**src/rtl/nonce_scheduler.sv**
```systemverilog
// -----------------------------------------------------------------------------
// nonce_scheduler
//   hash_clk-domain stage sitting directly behind the UART job receiver.
//   It captures a job on the new_work pulse and sweeps nonces from nonce_min
//   to nonce_max (inclusive) into a pipelined double-SHA256 core. It also
//   filters the core's results for hits and reports each hit back to the
//   receiver as golden_nonce, with new_golden_nonce toggling once per hit.
//
// Optional feature (compile-time macro GOLDEN_FIFO_EN):
//   defined   -> a 4-entry hit FIFO feeds the report path. A hit that
//                arrives while the FIFO is full is dropped and sets an
//                internal sticky overflow bit.
//   undefined -> a single pending slot. The newest hit seen during the hold
//                window wins. With no hold and nothing pending, a hit is
//                reported on the next cycle.
//
// Parameters:
//   ZERO_BITS    a result is a hit when the top ZERO_BITS bits of
//                res_hash_hi are zero (1..32)
//   OUT_W        width of the outstanding-result counter
//                (core depth < 2**OUT_W)
//   HOLD_CYCLES  minimum number of cycles between two report toggles
//
// Ports:
//   hash_clk, reset                     clock, async active-high reset
//   new_work, midstate, work_data,
//   nonce_min, nonce_max                job capture (new_work is a 1-cycle
//                                       pulse)
//   core_ready / core_valid, core_*     issue handshake towards the core
//   res_valid, res_nonce, res_tag,
//   res_hash_hi                         result stream from the core
//                                       (no backpressure)
//   golden_nonce, new_golden_nonce      hit report (toggle protocol)
//   busy, job_done                      job status
// -----------------------------------------------------------------------------
module nonce_scheduler #(
   parameter int ZERO_BITS   = 32,
   parameter int OUT_W       = 8,
   parameter int HOLD_CYCLES = 8
) (
   input  logic         hash_clk,
   input  logic         reset,
   input  logic         new_work,
   input  logic [255:0] midstate,
   input  logic [95:0]  work_data,
   input  logic [31:0]  nonce_min,
   input  logic [31:0]  nonce_max,
   input  logic         core_ready,
   output logic         core_valid,
   output logic [255:0] core_midstate,
   output logic [95:0]  core_data,
   output logic [31:0]  core_nonce,
   output logic [1:0]   core_tag,
   input  logic         res_valid,
   input  logic [31:0]  res_nonce,
   input  logic [1:0]   res_tag,
   input  logic [31:0]  res_hash_hi,
   output logic [31:0]  golden_nonce,
   output logic         new_golden_nonce,
   output logic         busy,
   output logic         job_done
);

   localparam int HOLD_W = $clog2(HOLD_CYCLES + 1);

   typedef enum logic [1:0] {
      IDLE  = 2'd0,
      RUN   = 2'd1,
      DRAIN = 2'd2,
      DONE  = 2'd3
   } state_t;

   state_t             state_r;
   logic [1:0]         tag_r;
   logic [31:0]        nonce_r;
   logic [31:0]        max_r;
   logic [255:0]       midstate_r;
   logic [95:0]        data_r;
   logic [OUT_W-1:0]   outstanding_r;
   logic [OUT_W-1:0]   outstanding_next_s;
   logic [HOLD_W-1:0]  hold_r;
   logic [31:0]        golden_r;
   logic               toggle_r;
   logic               job_done_r;

   logic               issue_s;
   logic               match_s;
   logic               hit_s;
   logic               report_s;
   logic [31:0]        report_nonce_s;

   assign core_valid       = (state_r == RUN);
   assign core_midstate    = midstate_r;
   assign core_data        = data_r;
   assign core_nonce       = nonce_r;
   assign core_tag         = tag_r;
   assign golden_nonce     = golden_r;
   assign new_golden_nonce = toggle_r;
   assign busy             = (state_r == RUN) || (state_r == DRAIN);
   assign job_done         = job_done_r;

   // Issue/result qualification and the next outstanding-result count
   always_comb begin
      issue_s            = (state_r == RUN) && core_ready;
      match_s            = res_valid && (res_tag == tag_r);
      hit_s              = match_s && (res_hash_hi[31 -: ZERO_BITS] == '0);
      outstanding_next_s = outstanding_r;
      if (issue_s && !match_s) begin
         outstanding_next_s = outstanding_r + OUT_W'(1);
      end else if (!issue_s && match_s && (outstanding_r != '0)) begin
         // The non-zero guard keeps a stray matching result from wrapping the count
         outstanding_next_s = outstanding_r - OUT_W'(1);
      end else begin
         outstanding_next_s = outstanding_r;
      end
   end

   // Job FSM: capture, sweep, drain, and completion pulse
   always_ff @(posedge hash_clk or posedge reset) begin
      if (reset) begin
         state_r       <= IDLE;
         tag_r         <= 2'd0;
         nonce_r       <= 32'd0;
         max_r         <= 32'd0;
         midstate_r    <= 256'd0;
         data_r        <= 96'd0;
         outstanding_r <= '0;
         job_done_r    <= 1'b0;
      end else begin
         job_done_r <= 1'b0;
         if (new_work) begin
            // Abort takes effect immediately. The new tag makes the old job's
            // in-flight results unmatched from now on.
            tag_r         <= tag_r + 2'd1;
            midstate_r    <= midstate;
            data_r        <= work_data;
            nonce_r       <= nonce_min;
            max_r         <= nonce_max;
            outstanding_r <= '0;
            state_r       <= (nonce_min > nonce_max) ? DRAIN : RUN;
         end else begin
            outstanding_r <= outstanding_next_s;
            case (state_r)
               IDLE: state_r <= IDLE;
               RUN: begin
                  if (issue_s) begin
                     // The end test comes before the increment, so max = FFFFFFFF never wraps
                     if (nonce_r == max_r) begin
                        state_r <= DRAIN;
                     end else begin
                        nonce_r <= nonce_r + 32'd1;
                     end
                  end
               end
               DRAIN: begin
                  if (outstanding_next_s == '0) begin
                     state_r    <= DONE;
                     job_done_r <= 1'b1;
                  end
               end
               DONE:    state_r <= DONE;
               default: state_r <= IDLE;
            endcase
         end
      end
   end

`ifdef GOLDEN_FIFO_EN
   logic [31:0] fifo_r [4];
   logic [1:0]  wr_ptr_r;
   logic [1:0]  rd_ptr_r;
   logic [2:0]  count_r;
   logic        overflow_r;
   logic        push_s;

   // Pop one buffered hit per report. A push into a full FIFO is allowed when it pops in the same cycle.
   always_comb begin
      report_s       = (hold_r == '0) && (count_r != 3'd0);
      report_nonce_s = 32'd0;
      if (report_s) begin
         report_nonce_s = fifo_r[rd_ptr_r];
      end else begin
         report_nonce_s = 32'd0;
      end
      push_s = hit_s && ((count_r != 3'd4) || report_s);
   end

   // Hit FIFO storage, pointers, occupancy and sticky overflow
   always_ff @(posedge hash_clk or posedge reset) begin
      if (reset) begin
         for (int i = 0; i < 4; i++) begin
            fifo_r[i] <= 32'd0;
         end
         wr_ptr_r   <= 2'd0;
         rd_ptr_r   <= 2'd0;
         count_r    <= 3'd0;
         overflow_r <= 1'b0;
      end else begin
         if (push_s) begin
            fifo_r[wr_ptr_r] <= res_nonce;
            wr_ptr_r         <= wr_ptr_r + 2'd1;
         end
         if (report_s) begin
            rd_ptr_r <= rd_ptr_r + 2'd1;
         end
         case ({push_s, report_s})
            2'b10:   count_r <= count_r + 3'd1;
            2'b01:   count_r <= count_r - 3'd1;
            default: count_r <= count_r;
         endcase
         overflow_r <= overflow_r | (hit_s & ~push_s);
      end
   end
`else
   logic        pend_valid_r;
   logic [31:0] pend_nonce_r;
   logic        store_s;

   // A pending hit goes out first. A fresh hit is reported directly only when nothing is waiting.
   always_comb begin
      report_s       = 1'b0;
      report_nonce_s = 32'd0;
      if (hold_r != '0) begin
         report_s = 1'b0;
      end else if (pend_valid_r) begin
         report_s       = 1'b1;
         report_nonce_s = pend_nonce_r;
      end else if (hit_s) begin
         report_s       = 1'b1;
         report_nonce_s = res_nonce;
      end else begin
         report_s = 1'b0;
      end
      store_s = hit_s && ((hold_r != '0) || pend_valid_r);
   end

   // Single pending slot: the newest hit overwrites it
   always_ff @(posedge hash_clk or posedge reset) begin
      if (reset) begin
         pend_valid_r <= 1'b0;
         pend_nonce_r <= 32'd0;
      end else if (store_s) begin
         pend_valid_r <= 1'b1;
         pend_nonce_r <= res_nonce;
      end else if (report_s) begin
         pend_valid_r <= 1'b0;
      end else begin
         pend_valid_r <= pend_valid_r;
      end
   end
`endif

   // Report register: latch golden nonce, toggle, and run the hold countdown
   always_ff @(posedge hash_clk or posedge reset) begin
      if (reset) begin
         golden_r <= 32'd0;
         toggle_r <= 1'b0;
         hold_r   <= '0;
      end else if (report_s) begin
         golden_r <= report_nonce_s;
         toggle_r <= ~toggle_r;
         hold_r   <= HOLD_W'(HOLD_CYCLES);
      end else if (hold_r != '0) begin
         hold_r <= hold_r - HOLD_W'(1);
      end else begin
         hold_r <= hold_r;
      end
   end

endmodule

```
**config.mk**
```make
export PLATFORM = ihp-sg13g2
export DESIGN_NAME = nonce_scheduler
export DESIGN_NICKNAME = d
export VERILOG_FILES = /design/src/rtl/nonce_scheduler.sv
export SDC_FILE = /design/constraint.sdc
export NUM_CORES = 1
export LEC_CHECK = 0
export ABC_AREA = 0
export CORE_MARGIN = 20
export CORE_UTILIZATION = 45
export CTS_BUF_LIST = sg13g2_buf_2 sg13g2_buf_4 sg13g2_buf_8
export CTS_CLUSTER_DIAMETER = 40
export DETAILED_ROUTE_END_ITERATION = 7
export DONT_BUFFER_PORTS = 1
export PLACE_DENSITY_LB_ADDON = 0.12
export SYNTH_ARGS = -nofsm -noshare
export SYNTH_HDL_FRONTEND = slang
export SYNTH_SLANG_ARGS = --single-unit
export TNS_END_PERCENT = 5
```
**constraint.sdc**
```tcl
create_clock -name hash_clk -period 15.69 [get_ports hash_clk]
set_clock_uncertainty 0.2 [all_clocks]
set_input_delay 1.569 -clock hash_clk [delete_from_list [all_inputs] [get_ports hash_clk]]
set_output_delay 1.569 -clock hash_clk [all_outputs]
set_load 0.02 [all_outputs]
```
==> results of run 1 <==
[cells in the mapped netlist]
| library cell | count | area share [%] |
|---|---|---|
| a21o_1 | 7 | 0.23 |
| or3_1 | 3 | 0.097 |
| a21oi_2 | 2 | 0.074 |
| and2_1 | 45 | 1.0 |
| nand3_1 | 30 | 0.69 |
| xnor2_1 | 64 | 2.4 |
| inv_1 | 30 | 0.42 |
| nand4_1 | 37 | 1.0 |
| or2_1 | 2 | 0.046 |
| xor2_1 | 26 | 0.96 |
| nor2b_1 | 17 | 0.39 |
| a21oi_1 | 45 | 1.0 |
| nor4_1 | 12 | 0.33 |
| nor2_2 | 3 | 0.083 |
| buf_1 | 84 | 1.6 |
| or4_1 | 6 | 0.22 |
| nor3_2 | 2 | 0.083 |
| nand2_1 | 76 | 1.4 |
| nand2b_1 | 33 | 0.76 |
| and3_1 | 6 | 0.19 |
| buf_16 | 1 | 0.12 |
| nor4_2 | 3 | 0.17 |
| mux2_1 | 423 | 20 |
| o21ai_1 | 77 | 1.8 |
| dfrbpq_1 | 499 | 62 |
| nor2_1 | 24 | 0.44 |
| a22oi_1 | 8 | 0.22 |
| buf_2 | 30 | 0.69 |
| buf_8 | 8 | 0.48 |
| nor3_1 | 6 | 0.14 |
| a221oi_1 | 11 | 0.41 |
| nand3b_1 | 7 | 0.23 |
| buf_4 | 9 | 0.33 |
| and4_1 | 6 | 0.22 |
[routing by layer]
metal / vias up / wire length (um) / part of all wire (%) / track usage [%]
Metal1: 6412 / - / - / -
Metal2: 6420 / 48200 / 49 / 24.7
Metal3: 209 / 47500 / 48 / 18.9
Metal4: 46 / 2050 / 2.1 / 0.488
Metal5: - / 1600 / 1.6 / 0.641
[logic make-up (layout without fill, tap and decap cells)]
logic type      count (synthesis)  count (layout)  synth area share (%)
compound gates                150             150                  3.75
simple gates                  318             318                  7.57
flops                         499             499                  62.2
xor+xnor                       90              90                  3.33
mux                           423             423                  19.5
buf+inv                       162             343                  3.59
[flip-flops by register name, indices dropped and copies added (netlist names)]
signal	cells
new_golden_nonce	1
core_midstate	256
job_done	1
core_data	96
outstanding_r	8
pend_nonce_r	32
pend_valid_r	1
core_nonce	32
core_tag	2
max_r	32
state_r	2
golden_nonce	32
hold_r	4
[layout make-up]
type                       instances  area, um^2  share of cell area (%)
clock inverter                    52         470                    1.10
timing repair buffer             112         813                    1.90
multi-input combinational        981       13400                    31.3
sequential                       499       24400                    57.1
inverter                          30         163                   0.381
clock buffer                     149        3510                    8.21
[how the worst max path moves through the flow]
stage	start	end	slack [ns]	depth (start not counted)
after detailed placement	reset	max_r[16]	11.89	8
after CTS	reset	core_nonce[17]	12.32	8
after global placement	reset	max_r[16]	11.96	8
after global routing	reset	core_nonce[17]	12.21	8
after floorplan	reset	core_data[0]	5.33	1
final	reset	core_nonce[17]	12.32	8
[where the power goes]
| group | total [mW] | internal (mW) | switching [mW] |
|---|---|---|---|
| Clock | 1.13 | 0.718 | 0.410 |
| Sequential | 1.96 | 1.82 | 0.134 |
| Combinational | 0.148 | 0.0892 | 0.0585 |
[per-stage QoR]
stage	util, %	instances
final	49.9	1823
after global routing	49.9	1823
after CTS	49.9	1823
after detailed placement	45.2	1622
after global placement	45.2	1622
after floorplan	-	1642
[worst max-delay path, stage by stage]
cell   delay, ns
inv_1       0.16
buf_1       0.22
buf_1       0.24
buf_1       0.21
buf_1       0.19
buf_1       0.24
buf_1       0.27
buf_1       0.27
[cell usage in the layout (no fill, tap or decap), types with 18 or more instances in the layout]
| cell | count |
|---|---|
| nand4_1 | 37 |
| nor2_1 | 24 |
| nand2b_1 | 33 |
| o21ai_1 | 77 |
| a21oi_1 | 45 |
| xor2_1 | 26 |
| nand3_1 | 30 |
| inv_2 | 18 |
| inv_4 | 19 |
| mux2_1 | 423 |
| xnor2_1 | 64 |
| inv_1 | 41 |
| dfrbpq_1 | 499 |
| buf_8 | 149 |
| buf_1 | 112 |
| nand2_1 | 76 |
| and2_1 | 45 |
==> impl_metrics.py, run 1 <==
metrics = {
    "cts": {
        "path_clk_slew_ns": 0.03,
        "root_buffer": "buf_8",
        "cts_buffers": 114,
        "tritoncts": "built",
        "postCtsSetupBuffers": 0,
        "cts.sinks": 499,
        "ctsHoldBuffers": 0,
        "cts.path.max_buffers": 3,
        "clk_latency_ns": 0.39,
        "post_cts_resized": 0,
        "h-tree-depth": 4,
    },
    "floorplanning": {
        "die_w_um": 335,
        "well_tap_count": 0,
        "dieArea_mm2": 0.113,
        "ios": 909,
        "die_y_um": 335,
        "start_util_pct": 45.7,
        "rows": 77,
        "core_area_mm2": 0.0859,
    },
    "setup_path": {
        "crit_path_max_fanout": 8,
        "r2r_start": "core_tag[1]",
        "worstSetupStartpointType": "primary input",
        "rr_worst_depth": 10,
        "required_ns": 15.70,
        "critPathCaptureType": "asynchronous set/reset pin",
        "path_class": "in -> async",
        "r2r-end": "golden_nonce[18]",
        "r2r_slack_ns": 13.33,
        "worstPathArrival_ns": 3.38,
    },
    "placed_design": {
        "io_buffer_count": 0,
        "place_ws_ns": 11.89,
        "hpwl_um": 81500,
        "routabilityCongestion": 0.663,
        "dpl_cell_area_mm2": 0.0388,
    },
    "route": {
        "vias": 13100,
        "drtPass1Iterations": 4,
        "ant_nets": 0,
        "initialDrtViolationCount": 763,
        "wl_um": 99300,
        "remaining_drc_errors": 0,
        "routed_via_density": 7.18,
        "wire_per_inst_um": 54.5,
    },
    "global_routing": {
        "overflow": 0,
        "grt_max_degree": 475,
        "grt_usage_pct": 11.1,
        "grt_pass1_wl_um": 133000,
        "grt_pass1_vias": 13900,
        "grt_antenna_before_repair": 0,
    },
    "timing": {
        "post-route-min-period_ns": 3.37,
        "finalWorstSetupSlack_ns": 12.32,
        "hold_ws_ns": 0.0870,
        "hold_viol": 0,
        "fmax_mhz": 296,
        "period_share_pct": 21.5,
        "drv_fanout": 1,
        "rsz0062_at_grt": "no",
        "slew_violations": 0,
        "maxSlewHeadroom_pct": 74.3,
        "setup_viol": 0,
        "setup_tns_ns": 0,
        "worstMarginPinSlew_ns": 0.645,
    },
    "cells_and_area": {
        "num-fill-cells": 4501,
        "nNetsFinal": 2225,
        "design_area_mm2": 0.0428,
        "antenna_cells": 0,
        "synthToLayoutAreaGrowth_pct": 9.04,
        "drive_gt1_share_pct": 11.0,
    },
    "synthesis": {
        "syn-instance-count": 1642,
        "synth.cell_area_mm2": 0.0393,
        "ys_types": 34,
        "ys_seq_area_share_pct": 62.2,
        "ys_ff_latch": 499,
        "synth_fp_nets": 2129,
        "yosys_warnings": 1,
        "synth.avg_cell_area_um2": 23.9,
    },
    "power_and_ir_drop": {
        "power_density_mw_per_mm2": 75.5,
        "vdd_drop_max_mv": 1.10,
        "finalPower_mw": 3.23,
        "p_leak_nw": 3010,
    },
    "min_path": {
        "hold_depth": 1,
        "whs_endpoint": "hold_r[0]",
        "worstHoldStart": "hold_r[0]",
        "hold_class": "reg -> reg",
    },
    "outcome": {
        "violations": "fanout limit",
        "run_status": "complete, but fails checks",
    },
    "flow_run": {
        "maxCapViolCount": 0,
    },
}
No activity file was read; power rests on OpenSTA's default activity.
==> inputs of run 2 (changes only) <==
Clock period 15.69 ns to 3.4 ns, I/O delays scaled along.
==> impl_metrics.py, run 2 (same netlist as run 1, synthesis figures left out) <==
metrics = {
    "timing": {
        "worstMarginPinSlew_ns": 0.651,
        "drv_fanout": 1,
        "fmax_mhz": 320,
        "hold_viol": 31,
        "maxSlewHeadroom_pct": 74.0,
        "rsz0062_at_grt": "no",
        "setup_tns_ns": 0,
        "period_share_pct": 92.0,
        "slew_violations": 0,
        "setup_viol": 0,
        "post-route-min-period_ns": 3.13,
        "hold_ws_ns": -0.0586,
    },
    "cts": {
        "h-tree-depth": 4,
        "root_buffer": "buf_8",
        "cts_buffers": 112,
        "cts.path.max_buffers": 3,
        "cts.sinks": 499,
        "tritoncts": "built",
        "postCtsSetupBuffers": 0,
        "clk_latency_ns": 0.38,
        "path_clk_slew_ns": 0.03,
    },
    "global_routing": {
        "globalRoutemetal2Util_pct": 28.4,
        "grt_usage_pct": 12.1,
        "grt_pass1_vias": 15500,
        "grt_max_degree": 475,
        "grt_use_metal4_pct": 0.552,
        "grt_antenna_before_repair": 0,
        "grt_pass1_wl_um": 148000,
        "use_metal3_pct": 19.8,
        "overflow": 0,
        "grt-busiest-layer": "Metal2",
    },
    "cells_and_area": {
        "drive_gt1_share_pct": 7.89,
        "largest_reg_flops": 256,
        "mostFrequentLayoutCells": "499 x dfrbpq_1, 454 x dlygate4sd3_1, 423 x mux2_1, 129 x buf_8, 110 x buf_1",
        "nNetsFinal": 2676,
        "antenna_cells": 0,
        "synthToLayoutAreaGrowth_pct": 26.7,
        "layoutNonFillerInstCount": 2256,
        "final_common_cell": "dfrbpq_1",
        "num-fill-cells": 3971,
    },
    "floorplanning": {
        "dieArea_mm2": 0.113,
        "ios": 909,
        "start_util_pct": 45.7,
        "rows": 77,
        "die_w_um": 335,
        "well_tap_count": 0,
        "core_area_mm2": 0.0859,
        "die_y_um": 335,
    },
    "power_and_ir_drop": {
        "comb_power_share_pct": 7.2,
        "swShare_pct": 19.3,
        "p_seq_share_pct": 60.9,
        "p_sw_mw": 2.87,
        "p_clk_share_pct": 31.9,
        "internal-power_mw": 12.0,
        "power_density_mw_per_mm2": 299,
        "p_leak_nw": 2750,
        "vdd_drop_max_mv": 4.41,
    },
    "route": {
        "wl_um": 113000,
        "initialDrtViolationCount": 939,
        "drtPass1Iterations": 5,
        "ant_nets": 0,
        "wire_per_inst_um": 50.1,
        "routed_via_density": 6.79,
        "vias": 15300,
        "remaining_drc_errors": 0,
    },
    "min_path": {
        "hold_class": "in -> reg",
    },
    "setup_path": {
        "path_class": "in -> reg",
        "crit_path_max_incr_delay_ns": 0.44,
        "slowest_stage": "dlygate4sd3_1",
        "required_ns": 3.45,
        "worstSetupStartpointType": "primary input",
        "path_common_cell": "dlygate4sd3_1",
        "critPathCaptureType": "flip-flop",
        "worstPathArrival_ns": 3.18,
        "crit_path_max_fanout": 8,
        "worstPathCellList": "dlygate4sd3_1, nor4_1, dlygate4sd3_1, nand4_1, dlygate4sd3_1, nor3_2, dlygate4sd3_1, inv_1, a21oi_1, buf_1, buf_1, mux2_1",
    },
    "placed_design": {
        "numPlacedInstances": 1621,
        "routabilityCongestion": 0.641,
        "io_buffer_count": 0,
        "hpwl_um": 81800,
    },
    "outcome": {
        "run_status": "complete, but fails checks",
        "violations": "hold timing, fanout limit",
    },
    "flow_run": {
        "maxCapViolCount": 0,
    },
}
run 2: cell types whose count changed in the layout (fill, tap and decap cells not counted), sizes merged:
cell         delta
buf            -21
dlygate4sd3   +454
run 2: routing by layer:
layer   routed length (um)  part of all wire, %
Metal2               57600                   51
Metal3               51700                   46
Metal4                2900                  2.6
Metal5                 736                 0.65
run 2: worst paths after layout:
kind | from | to | slack, ns | cells after the start
min in group asynchronous | reset | core_midstate[180] | 0.47 | 3
worst max register to register | core_tag[0] | pend_nonce_r[17] | 0.74 | 9
worst min-delay path | new_work | core_nonce[16] | -0.06 | 1
worst min register to register | hold_r[0] | hold_r[0] | 0.08 | 1
worst max-delay path | res_hash_hi[18] | pend_nonce_r[17] | 0.27 | 12
max in group asynchronous | reset | core_midstate[13] | 1.63 | 6
run 2: layout make-up:
type | instances | area [um^2] | area share, %
clock buffers | 129 | 3040 | 6.11
repair buffers | 565 | 8220 | 16.5
clock inverters | 52 | 455 | 0.915
multi-input cells | 981 | 13400 | 27.0
inverters | 30 | 169 | 0.339
flip-flops and latches | 499 | 24400 | 49.1
run 2: power by group through the flow:
stage / registers [mW] / clock network (mW) / logic [mW]
6_report: 9.05 / 4.74 / 1.06
4_1_cts: 9.04 / 4.72 / 0.988
3_5_place_dp: 9.10 / 0 / 0.693
5_1_grt: 9.09 / 5.00 / 1.18
2_1_floorplan: 8.92 / 0 / 0.661
3_3_place_gp: 9.11 / 0 / 0.686
run 2: through the flow:
stage                     hold slack [ns]  power, mW  utilization (%)  worst slack, ns  area, um^2
after CTS                          -0.157       14.8             56.1             1.10       48200
after floorplan                    0.0563       9.58                -            0.510       39300
final                             -0.0586       14.9             57.9            0.271       49800
after global placement             0.0711       9.80             45.2             1.15       38800
after global routing               0.0307       15.3             57.9            0.120       49800
after detailed placement           0.0770       9.79             45.2             1.10       38800
run 2: worst max-delay path, delay by kind of cell:
family,cells,cell delay [ns]
mux,1,0.21
buf+inv,7,2.12
simple gates,3,0.31
compound gates,1,0.20
run 2: repair_timing:
item,4_1_cts,5_1_grt
hold buffers,361,93
gates resized for setup,0,0
hold endpoints to repair,485,95
==> inputs of run 3 (changes only) <==
Settings changed: HOLD_SLACK_MARGIN from default to 0.06.
==> impl_metrics.py, run 3 (same netlist as run 1, synthesis figures left out) <==
metrics = {
    "timing": {
        "setup_tns_ns": 0,
        "maxSlewHeadroom_pct": 75.0,
        "period_share_pct": 91.8,
        "hold_ws_ns": -0.0797,
        "post-route-min-period_ns": 3.12,
        "setup_viol": 0,
        "fmax_mhz": 320,
        "drv_fanout": 1,
        "hold_viol": 47,
        "slew_violations": 0,
        "rsz0062_at_grt": "no",
        "worstMarginPinSlew_ns": 0.628,
    },
    "cts": {
        "post_cts_resized": 0,
        "clk_latency_ns": 0.38,
        "cts_buffers": 112,
        "postCtsSetupBuffers": 0,
        "h-tree-depth": 4,
        "root_buffer": "buf_8",
        "cts.path.max_buffers": 3,
        "path_clk_slew_ns": 0.03,
        "tritoncts": "built",
        "cts.sinks": 499,
    },
    "cells_and_area": {
        "synthToLayoutAreaGrowth_pct": 27.0,
        "final-seq-area_mm2": 0.0244,
        "multi_input_area_mm2": 0.0134,
        "final_common_cell": "dfrbpq_1",
        "nNetsFinal": 2683,
        "antenna_cells": 0,
        "num-fill-cells": 3965,
        "drive_gt1_share_pct": 7.87,
        "mostFrequentLayoutCells": "499 x dfrbpq_1, 461 x dlygate4sd3_1, 423 x mux2_1, 129 x buf_8, 110 x buf_1",
        "largest_reg_flops": 256,
    },
    "setup_path": {
        "worstPathArrival_ns": 3.18,
        "r2r-end": "pend_nonce_r[24]",
        "critPathCaptureType": "flip-flop",
        "slowest_stage": "dlygate4sd3_1",
        "r2r_slack_ns": 0.76,
        "worstPathCellList": "dlygate4sd3_1, nor4_1, dlygate4sd3_1, nand4_1, dlygate4sd3_1, nor3_2, dlygate4sd3_1, inv_1, a21oi_1, buf_1, buf_1, mux2_1",
        "r2r_start": "core_tag[0]",
        "required_ns": 3.46,
        "path_common_cell": "dlygate4sd3_1",
        "worstSetupStartpointType": "primary input",
        "crit_path_max_fanout": 8,
        "crit_path_max_incr_delay_ns": 0.44,
        "rr_worst_depth": 9,
        "path_class": "in -> reg",
    },
    "min_path": {
        "whs_endpoint": "core_tag[0]",
        "worstHoldStart": "new_work",
        "hold_class": "in -> reg",
        "hold_depth": 1,
    },
    "power_and_ir_drop": {
        "power_density_mw_per_mm2": 298,
        "p_leak_nw": 2750,
        "finalPower_mw": 14.9,
        "vdd_drop_max_mv": 6.07,
    },
    "global_routing": {
        "overflow": 0,
        "grt_antenna_before_repair": 1,
        "grt_pass1_wl_um": 147000,
        "grt_max_degree": 475,
        "grt_pass1_vias": 15500,
        "grt_usage_pct": 12.0,
    },
    "floorplanning": {
        "rows": 77,
        "die_w_um": 335,
        "start_util_pct": 45.7,
        "ios": 909,
        "core_area_mm2": 0.0859,
        "well_tap_count": 0,
        "die_y_um": 335,
        "dieArea_mm2": 0.113,
    },
    "route": {
        "initialDrtViolationCount": 1031,
        "drtPass1Iterations": 5,
        "wire_per_inst_um": 50.2,
        "wl_um": 114000,
        "remaining_drc_errors": 0,
        "vias": 15500,
        "routed_via_density": 6.84,
        "ant_nets": 0,
    },
    "placed_design": {
        "io_buffer_count": 0,
        "routabilityCongestion": 0.641,
        "hpwl_um": 81800,
    },
    "outcome": {
        "violations": "hold timing, fanout limit",
        "run_status": "complete, but fails checks",
    },
    "flow_run": {
        "maxCapViolCount": 0,
    },
}
==> run 3: changes by cell type in the layout (fill, tap and decap cells not counted) <==
cell and delta:
dlygate4sd3_1 +7
==> run 3: area by class of cell <==
cell class | instances | share of cell area, %
clock inverters | 52 | 0.913
multi-input cells | 981 | 26.9
clock buffers | 129 | 6.10
flip-flops and latches | 499 | 49.0
inverters | 30 | 0.338
repair buffers | 572 | 16.7
==> run 3: worst max-delay path by stage <==
| stage | slack, ns | startpoint | depth (start not counted) | to |
|---|---|---|---|---|
| after global placement | 1.15 | res_tag[1] | 8 | pend_nonce_r[15] |
| after CTS | 1.07 | core_nonce[25] | 9 | core_nonce[14] |
| after floorplan | 0.51 | reset | 1 | core_data[0] |
| after global routing | 0.13 | res_hash_hi[18] | 12 | pend_nonce_r[23] |
| final | 0.28 | res_hash_hi[18] | 12 | pend_nonce_r[24] |
| after detailed placement | 1.10 | res_tag[1] | 8 | pend_nonce_r[12] |
==> run 3: report_power, final <==
part	switching (mW)	internal (mW)	total [mW]
Sequential	0.643	8.40	9.05
Clock	1.88	2.89	4.76
Combinational	0.379	0.697	1.08
==> run 3: metrics by stage <==
step | worst slack, ns | instance area (um^2) | instances | utilization [%] | hold slack, ns
floorplan | 0.510 | 39300 | 1642 | - | 0.0563
global placement | 1.15 | 38800 | 1621 | 45.2 | 0.0711
detailed placement | 1.10 | 38800 | 1621 | 45.2 | 0.0770
CTS | 1.07 | 48200 | 2163 | 56.1 | -0.157
global route | 0.128 | 49900 | 2263 | 58.0 | 0.0730
finish | 0.278 | 49900 | 2263 | 58.0 | -0.0797
==> run 3: what timing repair did <==
item,CTS,global route
endpoints found under the hold margin,488,108
hold buffers,361,100
setup endpoints to repair,0,0
==> run 3: critical path: cells and delay by family <==
family	cells	cell delay (ns)
AND/OR/NAND/NOR	3	0.29
buffers and inverters	7	2.14
multiplexers	1	0.21
AO/OA/AOI/OAI	1	0.20
==> run 3: metal layers <==
metal   GRT usage (%)  vias up  wire length [um]  part of all wire, %
Metal5          0.328        -               739                 0.65
Metal2           28.3     7731             57700                   51
Metal1              -     7332                 -                    -
Metal3           19.8      398             51800                   46
Metal4          0.427       20              3340                  2.9
